`src/rtl/reorder_buffer.sv`:
```
// reorder_buffer: in-order commit queue for out-of-order results; optional flush port under ROB_FLUSH_EN
module reorder_buffer #(
  parameter int DATA_WIDTH     = 32,
  parameter int DEPTH          = 8,
  parameter int TAG_WIDTH      = $clog2(DEPTH),
  parameter int REG_ADDR_WIDTH = 5
) (
  input  logic                      clk,
  input  logic                      rst_n,
`ifdef ROB_FLUSH_EN
  input  logic                      flush_i,
`endif
  input  logic                      alloc_valid_i,
  input  logic [REG_ADDR_WIDTH-1:0] alloc_rd_i,
  output logic                      alloc_ready_o,
  output logic [TAG_WIDTH-1:0]      alloc_tag_o,
  input  logic                      wb_valid_i,
  input  logic [TAG_WIDTH-1:0]      wb_tag_i,
  input  logic [DATA_WIDTH-1:0]     wb_data_i,
  output logic                      commit_valid_o,
  input  logic                      commit_ready_i,
  output logic [REG_ADDR_WIDTH-1:0] commit_rd_o,
  output logic [DATA_WIDTH-1:0]     commit_data_o,
  output logic [TAG_WIDTH-1:0]      commit_tag_o,
  output logic [TAG_WIDTH:0]        count_o
);
  logic [TAG_WIDTH:0]        r_head, r_tail;
  logic [DEPTH-1:0]          r_valid, r_done;
  logic [REG_ADDR_WIDTH-1:0] r_rd [DEPTH];
  logic [DATA_WIDTH-1:0]     r_data [DEPTH];
  logic [TAG_WIDTH-1:0]      w_head_idx, w_tail_idx;
  logic                      w_full, w_alloc_fire, w_wb_fire, w_commit_fire;
  // Handshakes and head view, all derived from registered state; full means same index, opposite wrap bit
  always_comb begin
    w_head_idx     = r_head[TAG_WIDTH-1:0];
    w_tail_idx     = r_tail[TAG_WIDTH-1:0];
    w_full         = (w_head_idx == w_tail_idx) && (r_head[TAG_WIDTH] != r_tail[TAG_WIDTH]);
    count_o        = r_tail - r_head;
    alloc_ready_o  = !w_full;
    alloc_tag_o    = w_tail_idx;
`ifdef ROB_FLUSH_EN
    commit_valid_o = r_valid[w_head_idx] && r_done[w_head_idx] && !flush_i;
`else
    commit_valid_o = r_valid[w_head_idx] && r_done[w_head_idx];
`endif
    commit_rd_o    = r_rd[w_head_idx];
    commit_data_o  = r_data[w_head_idx];
    commit_tag_o   = w_head_idx;
    w_alloc_fire   = alloc_valid_i && alloc_ready_o;
    w_wb_fire      = wb_valid_i && r_valid[wb_tag_i] && !r_done[wb_tag_i];
    w_commit_fire  = commit_valid_o && commit_ready_i;
  end
  // Pointers and status bits; alloc, writeback and commit never touch the same entry in one cycle
  always_ff @(posedge clk or negedge rst_n) begin
    if (!rst_n) begin
      r_head  <= '0;
      r_tail  <= '0;
      r_valid <= '0;
      r_done  <= '0;
`ifdef ROB_FLUSH_EN
    end else if (flush_i) begin
      r_head  <= '0;
      r_tail  <= '0;
      r_valid <= '0;
      r_done  <= '0;
`endif
    end else begin
      if (w_alloc_fire) begin
        r_valid[w_tail_idx] <= 1'b1;
        r_done[w_tail_idx]  <= 1'b0;
        r_tail              <= r_tail + {{TAG_WIDTH{1'b0}}, 1'b1};
      end
      if (w_wb_fire) r_done[wb_tag_i] <= 1'b1;
      if (w_commit_fire) begin
        r_valid[w_head_idx] <= 1'b0;
        r_head              <= r_head + {{TAG_WIDTH{1'b0}}, 1'b1};
      end
    end
  end
  // Payload storage needs no reset; it is only observed behind valid/done
  always_ff @(posedge clk) begin
    if (w_alloc_fire) r_rd[w_tail_idx] <= alloc_rd_i;
    if (w_wb_fire) r_data[wb_tag_i] <= wb_data_i;
  end
endmodule
```
`config.mk`:
```
export PLATFORM = ihp-sg13g2
export DESIGN_NAME = reorder_buffer
export DESIGN_NICKNAME = d
export VERILOG_FILES = /design/src/rtl/reorder_buffer.sv
export SDC_FILE = /design/constraint.sdc
export NUM_CORES = 1
export LEC_CHECK = 0
export BUFFER_PORTS_ARGS = -buffer_cell sg13g2_buf_4
export CAP_MARGIN = 15
export CORE_ASPECT_RATIO = 0.5
export CORE_MARGIN = 24
export CORE_UTILIZATION = 50
export CTS_BUF_LIST = sg13g2_buf_8
export DETAILED_ROUTE_END_ITERATION = 6
export PLACE_DENSITY = 0.81
export SYNTH_ARGS = -nofsm -noshare
export SYNTH_HDL_FRONTEND = slang
export SYNTH_SLANG_ARGS = --single-unit
```
`constraint.sdc`:
```
create_clock -name clk -period 1.6 [get_ports clk]
set_input_delay 0.32 -clock clk [delete_from_list [all_inputs] [get_ports clk]]
set_output_delay 0.32 -clock clk [all_outputs]
set_load 0.02 [all_outputs]
```
==> metrics.csv, run 1 <==
metric,value,unit
Final Hold Fails,0,
Max-Cap Viols,0,
Max Clock Skew,0.00804,ns
crit path max fanout,6,
CTS buffer count,49,
Remaining DRCs,0,
PwrDens,979,nW/um^2
Initial DRC Count,623,
Die Y,213,um
register area share after synthesis,57.7,%
R2R Path Start,r_head[1]$_DFFE_PN0P_,
clock-pin slew on the worst setup and hold paths,0.03,ns
well tap count,0,
hold depth,3,
Crit Path Class,reg2out,
Least-Margin Pin Slew,0.324,ns
CP Launch Type,flip-flop,
arrival time worst endpoint,1.38,ns
Period minus WS final,1.70,ns
Critical-path top delay cell,dfrbpq_2,
HPWL Detailed,39.6,mm
Hold Path Sink,r_tail[0]$_DFFE_PN0P_,
number of fill cells,2235,
worst setup path start,r_head[2]$_DFFE_PN0P_,
# rows,42,
pre-CTS setup slack,0.00497,ns
Placed Cells incl. Taps,1504,
share of the synthesized area in the top cell type,57.7,%
register area,15700,sq um
# IOs,94,
WL per Instance,34.6,um
Min-Delay Path Class,in2reg,
largest net degree at the start of global routing,9,
CTS sink cnt,320,
final-report setup violation count,34,
RSZ-0062 raised after global routing,yes,
hold-fix buffers at CTS,0,
H-tree lvl count,3,
share of layout cells above drive strength 1,18.4,%
ant diodes,0,
R2R setup slack,0.04,ns
"top cells by count, synth","mux2_1, dfrbpq_1, buf_1",
Util after Layout,64.0,%
pins over their fanout limit,0,
CP max stage delay,0.23,ns
vias in the first global route,10600,
DR vias,10100,
main area contributors after synthesis,"dfrbpq_1, mux2_1, mux4_1",
Synth cell types,37,
hold path startpoint,alloc_valid_i,
total global routing overflow,0,
FF-to-FF End,r_valid[5]$_DFF_PN0_,
Yosys reg bits,320,
Final nets,1639,
die area,80400,sq um
footprint of the multi-input gates,10200,sq um
setup TNS,-1.75,ns
"Clk Latency, worst-skew pair",0.30,ns
Worst setup EP type,output port,
r2r worst-path depth,10,
slew margin rel.,87.1,%
Final Cycle Share,106,%
Starting Density,52.0,%
cell taking the most area after synthesis,dfrbpq_1,
clock root cell,buf_8,
Yosys warnings,1,
run status,"complete, but fails checks",
worst vdd ir,15000,uV
final worst slack,-0.103,ns
hold slack final,0.225,ns
Layout area overhead,23.2,%
first-pass GRT wire length,82.6,mm
prevailing post-synth register cell,dfrbpq_1,
CP cell instances,buf_8 > nor2b_2 > buf_8 > a22oi_1 > inv_1 > a22oi_1 > o21ai_1 > buf_4,
Total Routed Length,55.0,mm
CP required,1.28,ns
Post-Syn Instances,1099,
antenna-violating nets left,0,
Vias per Instance,6.31,
final std cells w/o fill,1592,
most numerous cell in the Yosys netlist,mux2_1,
violated checks,setup timing,
Pleak,1.47,uW
Post-Syn Area per Cell,24.7,sq um
Final GP Congestion,0.486,
Max Slew Vio Count,0,
total track usage,8.75,%
fmax,587,MHz
Clock Tree Buf Depth,3,
CTS tree,done,
initial antenna violation count,0,
drt first pass iters,5,
Buffers on Ports,93,
core area,52300,sq um
DIE WIDTH,378,um
post-synthesis cell area,27200,sq um
## worst max-delay path by stage
stage / to / slack [ns] / cells after the start
2_1_floorplan: commit_data_o[3] / 0.12 / 6
3_3_place_gp: r_data[6][15]$_DFFE_PP_ / 0.03 / 7
3_5_place_dp: r_data[4][2]$_DFFE_PP_ / 0.005 / 8
4_1_cts: commit_data_o[1] / -0.08 / 7
5_1_grt: commit_data_o[30] / -0.21 / 8
6_report: commit_data_o[30] / -0.10 / 8
## cell usage in the layout, fill, tap and decap left out, types with 12 or more instances in the layout
cell type,synthesis,layout
tiehi,1,296
buf_2,35,31
mux2_1,348,347
buf_16,1,12
a22oi_1,55,55
nand2_1,24,23
dfrbpq_1,320,317
o21ai_1,29,29
buf_1,64,68
inv_1,15,12
buf_4,17,109
a21o_1,16,16
a221oi_1,24,24
mux4_1,27,27
buf_8,8,103
## sequential cells by signal, summed over array words and instances, names as in the netlist
register,flops
r_done,8
r_valid,8
r_rd,40
r_data,256
r_tail,4
r_head,4
## routing by layer
layer	part of all wire [%]	wire (um)	GRT usage (%)
Metal5	0.10	57	0
Metal4	4.0	2220	0.457
Metal3	41	22800	13.4
Metal2	54	29900	22.1
## layout make-up
class                           instances  share of cell area [%]
Sequential cell                       320                    46.8
Multi-Input combinational cell        635                    30.4
Timing Repair Buffer                  274                    12.5
Tie cell                              296                    6.42
Clock buffer                           49                    3.45
Inverter                               18                   0.379
## worst max-delay path: cells and delay by family, from the launching register on
kind / cells / cell delay [ns]
buffers and inverters: 4 / 0.44
AO/OA/AOI/OAI: 3 / 0.26
flip-flops: 1 / 0.23
AND/OR/NAND/NOR: 1 / 0.17
## where the power goes
group | internal (uW) | switching, uW
Combinational | 6480 | 4590
Clock | 2260 | 1950
Sequential | 16000 | 1490
Total | 24800 | 8030
## logic make-up after synthesis
family                    after synthesis  share of synthesized area (%)
buffers and inverters                 143                           5.03
AOI/OAI and AO/OA                     136                           5.59
muxes                                 375                           27.0
other                                   1                         0.0267
DFF                                   320                           57.7
and+or+nand+nor                       110                           3.89
xor gates and xnor gates               14                          0.748
## timing repair
item,in CTS,in global routing
resized for setup,130,25
setup endpoints to repair,41,46
gates cloned,0,0
pin swaps,31,21
setup buffers,22,20
## per-stage QoR
stage          power, uW  instance area (sq um)
6_report           32800                  33500
2_1_floorplan      23300                  29300
5_1_grt            34000                  33500
3_5_place_dp       27000                  30900
3_3_place_gp       26600                  30900
4_1_cts            32400                  33200
Power figures use the tool's default switching activity.
==> run 2, diff against run 1 <==
--- a/config.mk
+++ b/config.mk
@@ -11,6 +11,6 @@
 export CORE_MARGIN = 24
-export CORE_UTILIZATION = 50
+export CORE_UTILIZATION = 35
 export CTS_BUF_LIST = sg13g2_buf_8
 export DETAILED_ROUTE_END_ITERATION = 6
-export PLACE_DENSITY = 0.81
+export PLACE_DENSITY = 0.63
 export SYNTH_ARGS = -nofsm -noshare
--- a/constraint.sdc
+++ b/constraint.sdc
@@ -3,2 +3,2 @@
 set_output_delay 0.32 -clock clk [all_outputs]
-set_load 0.02 [all_outputs]
+set_load 0.005 [all_outputs]
==> metrics.csv, run 2 (synthesis gave the netlist of run 1 again) <==
metric,value,unit,change
pins over their fanout limit,0,,unchanged
run status,"complete, but fails checks",,
"most common cell after layout, fill and taps aside",mux2_1,,
sw frac,22.7,%,-1.8 points
FF-to-FF End,r_rd[4][4]$_DFFE_PP_,,
hold-fix buffers at CTS,0,,unchanged
clock-pin slew on the worst setup and hold paths,0.03,ns,about the same
Starting Density,35.8,%,-16 points
Remaining DRCs,0,,unchanged
HPWL Detailed,40.4,mm,+2.0%
Placed Cells incl. Taps,1500,,-0.27%
Switch Pwr,7240,uW,-9.8%
largest net degree at the start of global routing,9,,unchanged
core area,75900,sq um,+45%
crit path max fanout,8,,+2
antenna-violating nets left,0,,unchanged
CTS buffer count,49,,unchanged
Final nets,1643,,+0.24%
# rows,51,,+21%
Crit Path Class,reg2out,,
CTS tree,done,,
PwrDens,952,nW/um^2,-2.8%
violated checks,setup timing,,
Clk pwr share,13.3,%,+0.5 points
DR vias,9618,,-4.3%
# IOs,94,,unchanged
Max-Cap Viols,0,,unchanged
"Clk Latency, worst-skew pair",0.30,ns,about the same
Vias per Instance,6.03,,-4.5%
total global routing overflow,0,,unchanged
Total Routed Length,55.3,mm,+0.55%
initial antenna violation count,0,,unchanged
Pleak,2.91,uW,+98%
WL per Instance,34.7,um,+0.30%
clock root cell,buf_8,,
slew margin rel.,85.7,%,-1.4 points
Layout area overhead,23.2,%,about the same
die area,108000,sq um,+35%
CP Launch Type,flip-flop,,
worst vdd ir,27600,uV,+84%
most frequent cells in the layout,"mux2_1, dfrbpq_1, tiehi, buf_4, buf_8",,
Buffers on Ports,93,,unchanged
total track usage,6.54,%,-2.2 points
Min-Delay Path Class,in2async,,
r2r worst-path depth,8,,-2
Top reg by flops,r_data,,
max reg flops,256,,unchanged
R2R setup slack,0.08,ns,+0.04 ns
Max Slew Vio Count,0,,unchanged
Combinational Power Share,32.1,%,-1.7 points
Metal3 wire length,24.1,mm,+5.4%
hold slack final,0.197,ns,-0.0283 ns
Least-Margin Pin Slew,0.358,ns,+0.0342 ns
H-tree lvl count,3,,unchanged
share of layout cells above drive strength 1,18.4,%,about the same
CP required,1.28,ns,about the same
Worst setup EP type,output port,,
DRT Metal2 WL,30.3,mm,+1.2%
R2R Path Start,r_head[0]$_DFFE_PN0P_,,
CTS sink cnt,320,,unchanged
final worst slack,-0.0965,ns,+0.00611 ns
RSZ-0062 raised after global routing,yes,,
well tap count,0,,unchanged
Final Cycle Share,106,%,-0.38 points
Period minus WS final,1.70,ns,-0.00611 ns
drt first pass iters,4,,-1
ant diodes,0,,unchanged
Max Clock Skew,0.0146,ns,+0.00656 ns
Die Y,245,um,+15%
fmax,589,MHz,+0.36%
Final GP Congestion,0.465,,-4.3%
final std cells w/o fill,1596,,+0.25%
DR WL Metal4,987,um,-56%
share of power burned in registers,54.6,%,+1.2 points
Final Hold Fails,0,,unchanged
internal power,24600,uW,-0.50%
first-pass GRT wire length,82.9,mm,+0.34%
Regs by FF count,"r_data x256, r_rd x40",,
DIE WIDTH,442,um,+17%
arrival time worst endpoint,1.38,ns,about the same
vias in the first global route,10500,,-1.3%
final-report setup violation count,28,,-18%
Clock Tree Buf Depth,3,,unchanged
Initial DRC Count,411,,-34%
run 2: power by group through the flow:
stage	Clock [uW]	Combinational (uW)	Sequential, uW
floorplan	0	5780	16900
global placement	0	8820	17400
detailed placement	0	8880	17500
CTS	4300	9790	17400
global route	4590	11100	17700
finish	4250	10200	17400
run 2: critical path: stages (launching register included):
cell      delay, ns
dfrbpq_2       0.27
buf_8          0.12
nor2_2         0.05
buf_2          0.08
buf_8          0.08
a221oi_1       0.19
a21o_1         0.13
o21ai_1        0.07
buf_4          0.09
run 2: worst max path at each step:
stage	startpoint	endpoint	slack, ns	cells past startpoint
2_1_floorplan	r_head[0]$_DFFE_PN0P_	commit_data_o[3]	0.17	6
3_3_place_gp	wb_tag_i[0]	r_data[0][3]$_DFFE_PP_	0.03	8
3_5_place_dp	wb_tag_i[1]	r_data[4][27]$_DFFE_PP_	0.02	8
4_1_cts	r_head[2]$_DFFE_PN0P_	commit_data_o[4]	-0.12	7
5_1_grt	r_head[1]$_DFFE_PN0P_	commit_valid_o	-0.22	8
6_report	r_head[0]$_DFFE_PN0P_	commit_data_o[19]	-0.1	8
run 2: layout make-up:
class	count	area, sq um
Inverter	18	134
Timing Repair Buffer	278	4200
Clock buffer	49	1160
Multi-Input combinational cell	635	10200
Fill cell	4251	42400
Tie cell	296	2150
Sequential cell	320	15700
run 2: layer usage:
| layer | share of wire, % | GRT usage [%] | up-vias |
|---|---|---|---|
| Metal1 | - | - | 4966 |
| Metal2 | 55 | 16.0 | 4502 |
| Metal3 | 43 | 10.5 | 150 |
| Metal4 | 1.8 | 0.157 | 0 |
| Metal5 | 0 | 0 | - |
run 2: through the flow:
step | setup slack, ns | area, sq um | total power [uW] | utilization [%] | setup TNS, ns
finish | -0.0965 | 33500 | 31900 | 44.1 | -1.36
detailed placement | 0.0247 | 30900 | 26400 | 40.7 | 0
global route | -0.220 | 33500 | 33400 | 44.1 | -5.45
CTS | -0.124 | 33000 | 31500 | 43.4 | -2.54
global placement | 0.0328 | 30900 | 26200 | 40.7 | 0
floorplan | 0.169 | 29300 | 22700 | - | 0
run 2: timing repair:
item                                   CTS  global route
setup buffers                           30            24
pin swaps                               40            33
endpoints found under the hold margin    0             0
resized for setup                       99            43
setup endpoints to repair               41            72
==> run 3, diff against run 2 <==
- ABC_AREA: unset -> 1
- PLACE_DENSITY: 0.63 -> 0.62
==> metrics.csv, run 3 <==
metric,value,unit,change
CTS sink cnt,320,,unchanged
run status,"complete, but fails checks",,
register area share after synthesis,49.5,%,-8.2 points
Final GP Congestion,0.456,,-1.8%
main area contributors after synthesis,"dfrbpq_1, nand4_1, nand2_2",,
Final Power,31700,uW,-0.70%
Yosys warnings,1,,unchanged
largest net degree at the start of global routing,9,,unchanged
Final Hold Fails,0,,unchanged
crit path max fanout,7,,-1
# rows,55,,+7.8%
drt first pass iters,4,,unchanged
Total Routed Length,74.7,mm,+35%
"most common cell after layout, fill and taps aside",nand2_1,,
"top cells by count, synth","nand2_1, dfrbpq_1, nand4_1",,
clock root cell,buf_8,,
PwrDens,817,nW/um^2,-14%
Final nets,2501,,+52%
Top reg by flops,r_data,,
DIE WIDTH,473,um,+7.1%
HPWL Detailed,56.5,mm,+40%
Max Slew Vio Count,0,,unchanged
Vias per Instance,5.97,,-1.0%
Period minus WS final,1.73,ns,+0.0289 ns
first-pass GRT wire length,110,mm,+33%
# IOs,94,,unchanged
Final Cycle Share,108,%,+1.8 points
initial antenna violation count,0,,unchanged
Die Y,261,um,+6.4%
Min-Delay Path Class,in2async,,
Post-Syn Area per Cell,16.9,sq um,-32%
CP required,1.28,ns,about the same
Pleak,3.37,uW,+16%
FF-to-FF End,r_rd[6][3]$_DFFE_PP_,,
final-report setup violation count,39,,+39%
Post-Syn Instances,1870,,+70%
Max Clock Skew,0.00719,ns,-0.00742 ns
core area,88400,sq um,+17%
arrival time worst endpoint,1.41,ns,+0.03 ns
r2r worst-path depth,11,,+3
CTS buffer count,49,,unchanged
worst setup path start,r_head[1]$_DFFE_PN0P_,,
vias in the first global route,14800,,+41%
pins over their fanout limit,0,,unchanged
well tap count,0,,unchanged
DR vias,14600,,+52%
hold slack final,0.207,ns,+0.0101 ns
cell taking the most area after synthesis,dfrbpq_1,,
CP Launch Type,flip-flop,,
Yosys reg bits,320,,unchanged
most numerous cell in the Yosys netlist,nand2_1,,
post-synthesis cell area,31700,sq um,+17%
Synth cell types,28,,-24%
prevailing post-synth register cell,dfrbpq_1,,
most frequent cells in the layout,"nand2_1, dfrbpq_1, tiehi, nand2_2, nand4_1",,
total track usage,7.64,%,+1.1 points
ant diodes,0,,unchanged
slew margin rel.,87.2,%,+1.5 points
"Clk Latency, worst-skew pair",0.31,ns,about the same
antenna-violating nets left,0,,unchanged
die area,123000,sq um,+14%
fmax,580,MHz,-1.7%
max reg flops,256,,unchanged
R2R Path Start,r_head[1]$_DFFE_PN0P_,,
share of the synthesized area in the top cell type,49.5,%,-8.2 points
final worst slack,-0.125,ns,-0.0289 ns
worst vdd ir,38600,uV,+40%
Max-Cap Viols,0,,unchanged
violated checks,setup timing,,
Setup crit end,commit_data_o[21],,
H-tree lvl count,3,,unchanged
share of layout cells above drive strength 1,27.9,%,+9.5 points
Initial DRC Count,736,,+79%
Worst setup EP type,output port,,
Least-Margin Pin Slew,0.321,ns,-0.0368 ns
R2R setup slack,0.06,ns,-0.02 ns
Buffers on Ports,93,,unchanged
Layout area overhead,22.3,%,
pre-CTS setup slack,-0.153,ns,-0.178 ns
Starting Density,35.8,%,about the same
total global routing overflow,0,,unchanged
Crit Path Class,reg2out,,
WL per Instance,30.4,um,-12%
Clock Tree Buf Depth,3,,unchanged
clock-pin slew on the worst setup and hold paths,0.04,ns,about the same
RSZ-0062 raised after global routing,yes,,
Remaining DRCs,0,,unchanged
Regs by FF count,"r_data x256, r_rd x40",,
CTS tree,done,,
[run 3: changes by cell type after synthesis, sizes merged, moves of 47 or more]
| cell | previous run | this run |
|---|---|---|
| nand2 | 24 | 613 |
| mux2 | 348 | 42 |
| nand4 | 6 | 276 |
| a22oi | 55 | 102 |
| inv | 18 | 74 |
| buf | 125 | 219 |
[run 3: layout make-up]
class / count / area, sq um
Sequential cell: 320 / 15700
Inverter: 74 / 454
Timing Repair Buffer: 459 / 6780
Clock buffer: 49 / 1160
Multi-Input combinational cell: 1256 / 12500
Tie cell: 296 / 2150
Fill cell: 5288 / 49700
[run 3: critical path: stages, from the launching register on]
cell	delay, ns
dfrbpq_2	0.24
buf_2	0.11
nor2_2	0.05
buf_8	0.10
buf_16	0.08
a22oi_1	0.07
mux2_1	0.12
nand4_1	0.19
buf_4	0.14
[run 3: repair_timing]
action	4_1_cts	5_1_grt
gates resized for setup	111	49
pin swaps	46	49
setup endpoints to repair	69	78
hold buffers	0	0
setup buffers	31	26
[run 3: kinds of logic (layout without fill, tap and decap cells)]
group,count (synthesis),count (layout),synth area share [%]
buffers and inverters,293,582,11.3
xor gates and xnor gates,12,12,0.550
DFF,320,320,49.5
AOI/OAI and AO/OA,190,190,6.05
and+or+nand+nor,1012,1012,30.2
muxes,42,42,2.41
other,1,296,0.0229
[run 3: layer usage]
layer	track usage [%]	routed length (um)	vias to the layer above
Metal1	-	-	7531
Metal2	17.4	37400	6768
Metal3	13.4	35200	336
Metal4	0.0805	2020	4
Metal5	0	42	-
[run 3: worst min-delay path by stage]
stage                              end               startpoint  depth (start not counted)
2_1_floorplan  r_data[0][11]$_DFFE_PP_  r_data[0][11]$_DFFE_PP_                          2
3_3_place_gp   r_data[1][11]$_DFFE_PP_  r_data[1][11]$_DFFE_PP_                          2
3_5_place_dp   r_data[4][31]$_DFFE_PP_  r_data[4][31]$_DFFE_PP_                          2
4_1_cts           r_rd[4][4]$_DFFE_PP_            alloc_rd_i[4]                          3
5_1_grt          r_tail[3]$_DFFE_PN0P_                    rst_n                          1
6_report         r_tail[2]$_DFFE_PN0P_                    rst_n                          1
[run 3: report_power, final]
part	switching, uW	internal (uW)	total (uW)
logic	4950	5680	10600
registers	1370	15300	16700
clock network	2080	2260	4340
total	8390	23300	31700
[run 3: stage by stage]
step,TNS [ns],cell area [sq um],utilization [%],cells
after global placement,-2.89,35800,40.5,2352
final,-3.31,38700,43.8,2454
after CTS,-4.01,38100,43.1,2432
after global routing,-9.59,38700,43.8,2454
after detailed placement,-4.16,35800,40.5,2353
after floorplan,0,33800,-,2165
